**config.mk**
```make
export PLATFORM = asap7
export DESIGN_NAME = led_segment_scan
export DESIGN_NICKNAME = d
export VERILOG_FILES = /design/src/rtl/led_segment_scan.sv
export SDC_FILE = /design/constraint.sdc
export NUM_CORES = 1
export LEC_CHECK = 0
export BUFFER_PORTS_ARGS = -buffer_cell BUFx2_ASAP7_75t_R
export CAP_MARGIN = 15
export CORE_UTILIZATION = 55
export CORNER = BC
export DETAILED_ROUTE_END_ITERATION = 6
export PLACE_DENSITY_LB_ADDON = 0.08
export REMOVE_ABC_BUFFERS = 1
export SLEW_MARGIN = 20
export SYNTH_ARGS = -nofsm -noshare
export SYNTH_HDL_FRONTEND = slang
export SYNTH_SLANG_ARGS = --single-unit
export TNS_END_PERCENT = 10
```
**constraint.sdc**
```tcl
# times in ps, capacitances in fF
create_clock -name clk -period 470 [get_ports clk]
set_input_delay 23.5 -clock clk [delete_from_list [all_inputs] [get_ports clk]]
set_output_delay 23.5 -clock clk [all_outputs]
set_load 3 [all_outputs]
```
**src/rtl/led_segment_scan.sv**
```systemverilog
// Multiplexed seven-segment scanner for 74HC595-chained display boards.
// Double-buffered digit data, round-robin scan of enabled digits, 16-bit serial word per slot.
module led_segment_scan #(
  parameter int unsigned DIGITS         = 8,
  parameter int unsigned SCLK_DIV       = 2,
  parameter int unsigned SLOT_CYCLES    = 50000,
  parameter bit          SEG_ACTIVE_LOW = 1'b1,
  parameter bit          DIG_ACTIVE_LOW = 1'b0
) (
  input  logic                  clk,
  input  logic                  rst_n,
  input  logic                  load,
  input  logic [4*DIGITS-1:0]   seg_data,
  input  logic [DIGITS-1:0]     seg_data_en,
  input  logic [DIGITS-1:0]     seg_dot_en,
  output logic                  rclk_out,
  output logic                  sclk_out,
  output logic                  sdio_out,
  output logic [2:0]            cur_digit,
  output logic                  frame_done
);

  localparam int unsigned DATA_W = 4 * DIGITS;
  localparam int unsigned CNT_W  = (SLOT_CYCLES > 2) ? $clog2(SLOT_CYCLES) : 1;
  localparam int unsigned DIV_W  = (SCLK_DIV > 1) ? $clog2(SCLK_DIV) : 1;
  localparam logic [CNT_W-1:0] CNT_LAST = CNT_W'(SLOT_CYCLES - 1);
  localparam logic [DIV_W-1:0] DIV_LAST = DIV_W'(SCLK_DIV - 1);

  typedef enum logic [1:0] {IDLE, SHIFT, LATCH, HOLD} state_t;

  typedef struct packed {
    logic [DATA_W-1:0] data;
    logic [DIGITS-1:0] en;
    logic [DIGITS-1:0] dot;
  } buf_t;

  state_t            state_q, state_d;
  logic              arm_q, arm_d;
  logic [CNT_W-1:0]  slot_cnt_q, slot_cnt_d;
  logic [DIV_W-1:0]  div_q, div_d;
  logic              phase_q, phase_d;
  logic [3:0]        bit_q, bit_d;
  logic [15:0]       word_q, word_d;
  buf_t              act_q, act_d, pend_q, pend_d;
  logic              sclk_d, rclk_d, sdio_d, fd_d;
  logic [2:0]        cur_d;

  logic              slot_start;
  logic [3:0]        pick_act, pick_pend;
  logic              wrap, sel_found;
  logic [2:0]        sel_idx;
  buf_t              src;
  logic [31:0]       data32;
  logic [7:0]        dot8, seg, dsel;
  logic [3:0]        nib;
  logic [15:0]       word;

  // Active-high {g,f,e,d,c,b,a} pattern for a hex nibble.
  function automatic logic [6:0] decode(input logic [3:0] n);
    logic [6:0] s;
    case (n)
      4'h0: s = 7'h3F;  4'h1: s = 7'h06;  4'h2: s = 7'h5B;  4'h3: s = 7'h4F;
      4'h4: s = 7'h66;  4'h5: s = 7'h6D;  4'h6: s = 7'h7D;  4'h7: s = 7'h07;
      4'h8: s = 7'h7F;  4'h9: s = 7'h6F;  4'hA: s = 7'h77;  4'hB: s = 7'h7C;
      4'hC: s = 7'h39;  4'hD: s = 7'h5E;  4'hE: s = 7'h79;  default: s = 7'h71;
    endcase
    return s;
  endfunction

  // Returns {found, index}: first enabled digit from 0, or the next one after 'from' with wrap.
  function automatic logic [3:0] pick(input logic [DIGITS-1:0] en, input logic [2:0] from,
                                      input logic from_zero);
    logic [7:0]  en8;
    logic        found;
    logic [2:0]  idx;
    int unsigned j;
    en8   = 8'(en);
    found = 1'b0;
    idx   = 3'd0;
    for (int unsigned i = 0; i < DIGITS; i++) begin
      j = from_zero ? i : (32'(from) + i + 32'd1) % DIGITS;
      if (!found && en8[3'(j)]) begin
        found = 1'b1;
        idx   = 3'(j);
      end
    end
    return {found, idx};
  endfunction

  // Next slot's digit and word; a wrap starts a new frame from the pending buffer.
  always_comb begin
    pick_act  = pick(act_q.en, cur_digit, 1'b0);
    pick_pend = pick(pend_q.en, 3'd0, 1'b1);
    wrap      = !pick_act[3] || (pick_act[2:0] <= cur_digit);
    src       = wrap ? pend_q : act_q;
    sel_found = wrap ? pick_pend[3] : 1'b1;
    sel_idx   = wrap ? pick_pend[2:0] : pick_act[2:0];
    data32    = 32'(src.data);
    dot8      = 8'(src.dot);
    nib       = 4'(data32 >> {sel_idx, 2'b00});
    seg       = sel_found ? {dot8[sel_idx], decode(nib)} : 8'h00;
    dsel      = sel_found ? (8'd1 << sel_idx) : 8'h00;
    word      = {seg ^ {8{SEG_ACTIVE_LOW}}, dsel ^ {8{DIG_ACTIVE_LOW}}};
  end

  // Next-state and output logic.
  always_comb begin
    state_d    = state_q;
    arm_d      = arm_q;
    slot_cnt_d = slot_cnt_q + CNT_W'(1);
    div_d      = div_q;
    phase_d    = phase_q;
    bit_d      = bit_q;
    word_d     = word_q;
    sclk_d     = sclk_out;
    rclk_d     = rclk_out;
    sdio_d     = sdio_out;
    cur_d      = cur_digit;
    fd_d       = 1'b0;
    act_d      = act_q;
    pend_d     = load ? buf_t'({seg_data, seg_data_en, seg_dot_en}) : pend_q;
    slot_start = 1'b0;

    case (state_q)
      IDLE: begin
        slot_cnt_d = '0;
        arm_d      = 1'b1;
        slot_start = arm_q;
      end
      SHIFT: begin
        if (div_q == DIV_LAST) begin
          div_d = '0;
          if (!phase_q) begin
            phase_d = 1'b1;
            sclk_d  = 1'b1;
          end else if (bit_q == 4'd15) begin
            state_d = LATCH;
            phase_d = 1'b0;
            sclk_d  = 1'b0;
            rclk_d  = 1'b1;
          end else begin
            bit_d   = bit_q + 4'd1;
            phase_d = 1'b0;
            sclk_d  = 1'b0;
            word_d  = {word_q[14:0], 1'b0};
            sdio_d  = word_q[14];
          end
        end else begin
          div_d = div_q + DIV_W'(1);
        end
      end
      LATCH: begin
        if (div_q == DIV_LAST) begin
          div_d   = '0;
          rclk_d  = 1'b0;
          state_d = HOLD;
        end else begin
          div_d = div_q + DIV_W'(1);
        end
      end
      HOLD: begin
        sclk_d     = 1'b0;
        rclk_d     = 1'b0;
        slot_start = (slot_cnt_q == CNT_LAST);
      end
      default: state_d = IDLE;
    endcase

    if (slot_start) begin
      state_d    = SHIFT;
      slot_cnt_d = '0;
      div_d      = '0;
      phase_d    = 1'b0;
      bit_d      = 4'd0;
      word_d     = word;
      sdio_d     = word[15];
      sclk_d     = 1'b0;
      rclk_d     = 1'b0;
      cur_d      = sel_idx;
      fd_d       = wrap;
      if (wrap) act_d = pend_q;
    end
  end

  // State and output registers.
  always_ff @(posedge clk or negedge rst_n) begin
    if (!rst_n) begin
      state_q    <= IDLE;
      arm_q      <= 1'b0;
      slot_cnt_q <= '0;
      div_q      <= '0;
      phase_q    <= 1'b0;
      bit_q      <= 4'd0;
      word_q     <= 16'h0000;
      act_q      <= '0;
      pend_q     <= '0;
      sclk_out   <= 1'b0;
      rclk_out   <= 1'b0;
      sdio_out   <= 1'b0;
      cur_digit  <= 3'd0;
      frame_done <= 1'b0;
    end else begin
      state_q    <= state_d;
      arm_q      <= arm_d;
      slot_cnt_q <= slot_cnt_d;
      div_q      <= div_d;
      phase_q    <= phase_d;
      bit_q      <= bit_d;
      word_q     <= word_d;
      act_q      <= act_d;
      pend_q     <= pend_d;
      sclk_out   <= sclk_d;
      rclk_out   <= rclk_d;
      sdio_out   <= sdio_d;
      cur_digit  <= cur_d;
      frame_done <= fd_d;
    end
  end

endmodule

```
==> results of run 1 <==
==> flip-flops by register name, indices dropped and copies added, names as in the netlist <==
signal	flops
act_q	47
arm_q	1
bit_q	4
cur_digit	3
div_q	1
frame_done	1
pend_q	48
phase_q	1
rclk_out	1
sclk_out	1
sdio_out	1
slot_cnt_q	16
state_q	2
word_q	15
==> worst max path at each step <==
stage	from	to	slack, ps
2_1_floorplan	cur_digit[1]$_DFFE_PN0P_	act_q[11]$_DFFE_PN0P_	-231
3_3_place_gp	cur_digit[1]$_DFFE_PN0P_	word_q[11]$_DFFE_PN0P_	-1
3_5_place_dp	cur_digit[1]$_DFFE_PN0P_	word_q[11]$_DFFE_PN0P_	-5
4_1_cts	cur_digit[1]$_DFFE_PN0P_	word_q[11]$_DFFE_PN0P_	-4
5_1_grt	cur_digit[1]$_DFFE_PN0P_	word_q[11]$_DFFE_PN0P_	-18
6_report	cur_digit[1]$_DFFE_PN0P_	word_q[11]$_DFFE_PN0P_	-9
==> worst reg2reg max path: cells and delay by family, from the launching register on <==
family          cells  stage delay, ps
compound gates      8             184
flops               1              49
buf+inv             3              58
simple gates        8             172
==> stage by stage <==
| step | utilization | total power, mW |
|---|---|---|
| 2_1_floorplan | - | 1.06 |
| 3_3_place_gp | 0.639 | 1.35 |
| 3_5_place_dp | 0.639 | 1.35 |
| 4_1_cts | 0.719 | 1.87 |
| 5_1_grt | 0.724 | 1.95 |
| 6_report | 0.724 | 1.90 |
==> cell families (layout without fill, tap and decap cells) <==
logic type	count (synthesis)	after routing	share of synthesized area
buffers and inverters	113	386	0.0573
and+or+nand+nor	336	336	0.244
adders and majority gates	1	1	0.00104
AOI/OAI and AO/OA	278	280	0.258
other	1	142	0.000347
DFF	142	142	0.426
xor gates and xnor gates	10	10	0.0127
==> placed cells by master (no fill, tap or decap), types with 5 or more instances in the layout <==
cell / Yosys / final
OR3x2: 3 / 5
AO21x1: 76 / 75
OR2x2: 22 / 22
BUFx3: 4 / 82
OA211x2: 40 / 40
TIEHIx1: 1 / 142
INVx1: 59 / 58
NOR2x1: 52 / 50
AND4x1: 11 / 10
OA31x2: 4 / 5
OR3x1: 56 / 54
OAI21x1: 16 / 16
BUFx2: 40 / 193
OA222x2: 5 / 5
BUFx6f: 6 / 16
AOI21x1: 49 / 49
DFFASRHQNx1: 142 / 142
BUFx10: 0 / 16
OR4x1: 6 / 6
AO221x1: 11 / 11
AND2x2: 39 / 38
OA22x2: 6 / 6
AO32x1: 9 / 9
OA21x2: 38 / 38
NAND2x2: 5 / 6
AND3x1: 67 / 66
XNOR2x2: 6 / 6
NAND2x1: 61 / 60
==> power by group <==
part | switching [mW] | leakage (nW) | total (mW) | internal (mW)
clock | 0.231 | 4.61 | 0.461 | 0.230
combinational | 0.513 | 64.4 | 1.04 | 0.522
sequential | 0.0283 | 16.4 | 0.404 | 0.375
==> area by class of cell <==
type                       instances  area [µm²]  area share
clock buffer                      17        3.37      0.0207
tie                              142        6.21      0.0382
clock inverter                    15        3.31      0.0204
tap                              110        3.21      0.0197
multi-input combinational        627        66.0       0.406
timing repair buffer             293        24.0       0.147
inverter                          61        2.73      0.0168
sequential                       142        53.8       0.331
==> metal layers <==
metal | vias up | wire length [µm] | GRT usage | part of all wire
M7 | - | 0 | 0 | 0
M6 | 0 | 0 | 0 | 0
M5 | 2 | 74 | 0.0269 | 0.026
M4 | 54 | 268 | 0.0237 | 0.093
M3 | 678 | 1490 | 0.248 | 0.52
M2 | 5654 | 1040 | 0.280 | 0.36
M1 | 3808 | - | - | -
==> what timing repair did <==
action / CTS / global route
setup endpoints to repair: 7 / 8
gates cloned: 3 / 0
pin swaps: 9 / 18
gates resized for setup: 6 / 10
setup buffers: 6 / 7
hold endpoints to repair: 102 / 0
hold buffers: 137 / 0
==> flow_metrics.tcl, run 1 <==
set metrics [dict create \
    die_area_um2 294 \
    gp_congestion 0.601 \
    insertion_delay_ps 68 \
    end_kind "flop" \
    post-route-period-util 1.02 \
    rr_worst_depth 19 \
    setup_ws_ps -8.81 \
    violations "hold timing, setup timing" \
    dp_hpwl_um 1890 \
    synth.largest_area_cell "DFFASRHQNx1" \
    clockBufferDepth 2 \
    slowest_stage "DFFASRHQNx1" \
    synth_top_area_share 0.426 \
    worst-path-buf-inv 3 \
    ctsRootBufferMaster "BUFx4" \
    vdd.ir_drop.worst_mv 4.77 \
    synth-main-ff-cell "DFFASRHQNx1" \
    grt_pass1_wl_um 4630 \
    dieHeight_um 17.1 \
    r2r-end "word_q[11]$_DFFE_PN0P_" \
    cp.arrival_ps 525 \
    holdCritPathClass "in2async" \
    ios 58 \
    synth_commonest_cells "DFFASRHQNx1 (142), AO21x1 (76), AND3x1 (67), NAND2x1 (61), INVx1 (59)" \
    place_ws_ps -5.10 \
    r2r_slack_ps -9 \
    drc 0 \
    synth_cell_types 49 \
    syn_area_um2 126 \
    grt_util_all_layers 0.119 \
    ant_nets 0 \
    total_leakage_power_nw 85.4 \
    synthMostInstantiatedCell "DFFASRHQNx1" \
    syn_avg_cell_area_um2 0.143 \
    drt-initial-drc-count 301 \
    dpl_cell_area_um2 144 \
    portBuffers 57 \
    status "complete, but fails checks" \
    drive_above_1_share 0.406 \
    maxCapViolations 0 \
    first_pass_iters 4 \
    fillerInstances 1118 \
    grt_pass1_vias 9209 \
    wl_per_cell_um 2.04 \
    path_depth 19 \
    worstPathRequired_ps 516 \
    vias_per_cell 7.25 \
    yosys_warnings 1 \
    antenna_cells 0 \
    rsz0062_at_grt "yes" \
    crit_path_max_incr_delay_ps 49 \
    nNetsFinal 1335 \
    design_area_um2 163 \
    drv_slew 0 \
    initial_core_util 0.562 \
    fp.coreArea_um2 225 \
    fmax_mhz 2090 \
    worstReg2RegStart "cur_digit[1]$_DFFE_PN0P_" \
    synth_cells 881 \
    ys_seq_elements 142 \
    synth_area_leaders "DFFASRHQNx1 (43%), AO21x1 (5.3%), AND3x1 (4.6%), AOI21x1 (4.5%), NAND2x1 (4.2%)" \
    criticalPathCategory "reg2reg" \
    setup_viol 7 \
    cp_common_cell "BUFx6f" \
    htreeDepth 4 \
    fp-row-count 55 \
    cts_sinks 142 \
    grt_overflow 0 \
    fin_crit_ps 479 \
    syn2layout_area_growth_pct 28.8 \
    die_width_um 17.1 \
    crit_chain "BUFx6f, BUFx6f, NAND2x2, OA211x2, OR3x2, AOI22x1, AND3x1, OA21x2, NOR3x1, AOI21x1, OA31x2, BUFx6f, NAND2x1, OA211x2, OR5x1, NAND2x1, AND2x2, AO32x1, OA31x2" \
    tightest_slew_ps 200 \
    fin_skew_ps 9.70 \
    crit_family "compound AO/OA/AOI/OAI gates" \
    cts_buffers 17 \
    final_cells 1407 \
    place_inst 1222 \
    seq_area_frac_synth 0.426 \
    hold_slack_ps -6.07 \
    final_hold_viol_count 6 \
    path_clk_slew_ps 18 \
    path_max_fanout 8 \
    slew_headroom 0.376 \
    timing.critical_path.from_type "flop" \
    wirelength_um 2870 \
    dr_total_vias 10196 \
    async_flop_share 1.00 \
    setup_tns_ps -38.6 \
    grt_max_degree 74 \
    powerDensity_nw_per_um2 11700 \
    cts_tree "done" \
]
No activity file was read; power rests on OpenSTA's default activity.
==> inputs of run 2 (changes only) <==
--- a/config.mk
+++ b/config.mk
@@ -7,10 +7,11 @@
 export LEC_CHECK = 0
 export BUFFER_PORTS_ARGS = -buffer_cell BUFx2_ASAP7_75t_R
 export CAP_MARGIN = 15
+export CORE_MARGIN = 3
 export CORE_UTILIZATION = 55
 export CORNER = BC
 export DETAILED_ROUTE_END_ITERATION = 6
-export PLACE_DENSITY_LB_ADDON = 0.08
+export PLACE_DENSITY_LB_ADDON = 0.1
 export REMOVE_ABC_BUFFERS = 1
 export SLEW_MARGIN = 20
 export SYNTH_ARGS = -nofsm -noshare
==> flow_metrics.tcl, run 2 (same netlist as run 1, synthesis figures left out) <==
set metrics [dict create \
    fmax_mhz 2090 \
    setup_ws_ps -7.79 \
    nNetsFinal 1328 \
    post-route-period-util 1.02 \
    path_max_fanout 8 \
    antenna_cells 0 \
    ant_nets 0 \
    vias_per_cell 7.15 \
    top_register "pend_q" \
    final_common_cell "BUFx2" \
    timing.critical_path.from_type "flop" \
    wl_m3_um 1470 \
    hold_slack_ps -6.47 \
    final_hold_viol_count 2 \
    grt_util_all_layers 0.0764 \
    vdd.ir_drop.worst_mv 4.49 \
    wl_m4_um 300 \
    slew_headroom 0.392 \
    grt_pass1_wl_um 4590 \
    die_area_um2 447 \
    portBuffers 57 \
    dpl_cell_area_um2 143 \
    worstPathRequired_ps 518 \
    wl_per_cell_um 2.06 \
    setup_tns_ps -33.1 \
    total_leakage_power_nw 85.1 \
    dieHeight_um 21.1 \
    fin_crit_ps 478 \
    cts_buffers 17 \
    multi_input_area_um2 65.7 \
    r2r_slack_ps -8 \
    violations "hold timing, setup timing" \
    m2_length_um 1030 \
    layout_common_cells "BUFx2 (193), DFFASRHQNx1 (142), TIEHIx1 (142)" \
    die_width_um 21.1 \
    rr_worst_depth 19 \
    grt_pass1_vias 9074 \
    cts_sinks 142 \
    ios 58 \
    drt-initial-drc-count 236 \
    drc 0 \
    fp-row-count 55 \
    cp.arrival_ps 526 \
    setup_viol 7 \
    first_pass_iters 4 \
    final_cells 1400 \
    dp_hpwl_um 2010 \
    grt_max_degree 77 \
    place_ws_ps -8.59 \
    syn2layout_area_growth_pct 28.3 \
    top_regs "pend_q: 48 flops, act_q: 47 flops, slot_cnt_q: 16 flops" \
    largest_reg_flops 48 \
    tightest_slew_ps 194 \
    holdCritPathClass "in2async" \
    criticalPathCategory "reg2reg" \
    powerDensity_nw_per_um2 11500 \
    path_clk_slew_ps 15 \
    fin_skew_ps 6.53 \
    wirelength_um 2880 \
    ctsRootBufferMaster "BUFx4" \
    drive_above_1_share 0.402 \
    rsz0062_at_grt "yes" \
    htreeDepth 4 \
    drv_slew 0 \
    regArea_um2 53.8 \
    place_inst 1214 \
    cts_tree "done" \
    status "complete, but fails checks" \
    gp_congestion 0.573 \
    design_area_um2 162 \
    maxCapViolations 0 \
    fillerInstances 1107 \
    initial_core_util 0.562 \
    finish.utilization 0.721 \
    clockBufferDepth 2 \
    end_kind "flop" \
    grt_overflow 0 \
    insertion_delay_ps 65 \
    dr_total_vias 10015 \
    fp.coreArea_um2 225 \
]
## run 2: final timing paths
check / from / end
min reg2reg: act_q[45]$_DFFE_PN0P_ / act_q[45]$_DFFE_PN0P_
max: cur_digit[1]$_DFFE_PN0P_ / word_q[9]$_DFFE_PN0P_
min: rst_n / slot_cnt_q[9]$_DFF_PN0_
max in group asynchronous: rst_n / act_q[37]$_DFFE_PN0P_
min in group clk: seg_data[26] / pend_q[42]$_DFFE_PN0P_
max reg2reg: cur_digit[1]$_DFFE_PN0P_ / word_q[9]$_DFFE_PN0P_
## run 2: worst max-delay path: stages, from the launching register on
cell         delay [ps]
DFFASRHQNx1          45
BUFx10               21
BUFx6f               14
XNOR2x2              26
NAND2x1              10
AO221x1              24
OAI21x1              22
AND3x2               21
OA221x2              29
OR3x2                29
OA21x2               19
OA31x2               23
BUFx6f               17
OA33x2               28
OA211x2              26
OA22x2               26
BUFx6f               18
AO221x1              22
OA211x2              27
AOI211x1             10
## run 2: cell type report
type | instances | area share
Tap cell | 110 | 0.0198
Clock inverter | 15 | 0.0216
Sequential cell | 142 | 0.332
Multi-Input combinational cell | 626 | 0.406
Timing Repair Buffer | 287 | 0.144
Clock buffer | 17 | 0.0208
Inverter | 61 | 0.0168
Tie cell | 142 | 0.0384
## run 2: power breakdown
part / internal [mW] / total (mW) / switching, mW
Clock: 0.229 / 0.457 / 0.228
Sequential: 0.375 / 0.403 / 0.0282
Combinational: 0.498 / 0.996 / 0.499
Total: 1.10 / 1.86 / 0.755
## run 2: repair_timing
action                                 4_1_cts  5_1_grt
hold buffers                               137        0
gates resized for setup                     19        2
endpoints found under the hold margin      114        0
cloned                                       2        0
setup endpoints to repair                    7        8
pin swaps                                   24       12
setup buffers                               13        2
## run 2: through the flow
stage	power (mW)	hold WS [ps]
after floorplan	1.06	6.60
after global placement	1.31	37.4
after detailed placement	1.32	37.6
after CTS	1.85	2.04
after global routing	1.91	1.03
final	1.86	-6.47
## run 2: layer usage
metal,global-route usage,part of all wire,up-vias
M7,0,0,-
M3,0.156,0.51,607
M5,0.0208,0.030,6
M6,0,0,2
M2,0.171,0.36,5557
M4,0.0231,0.10,54
M1,-,-,3789
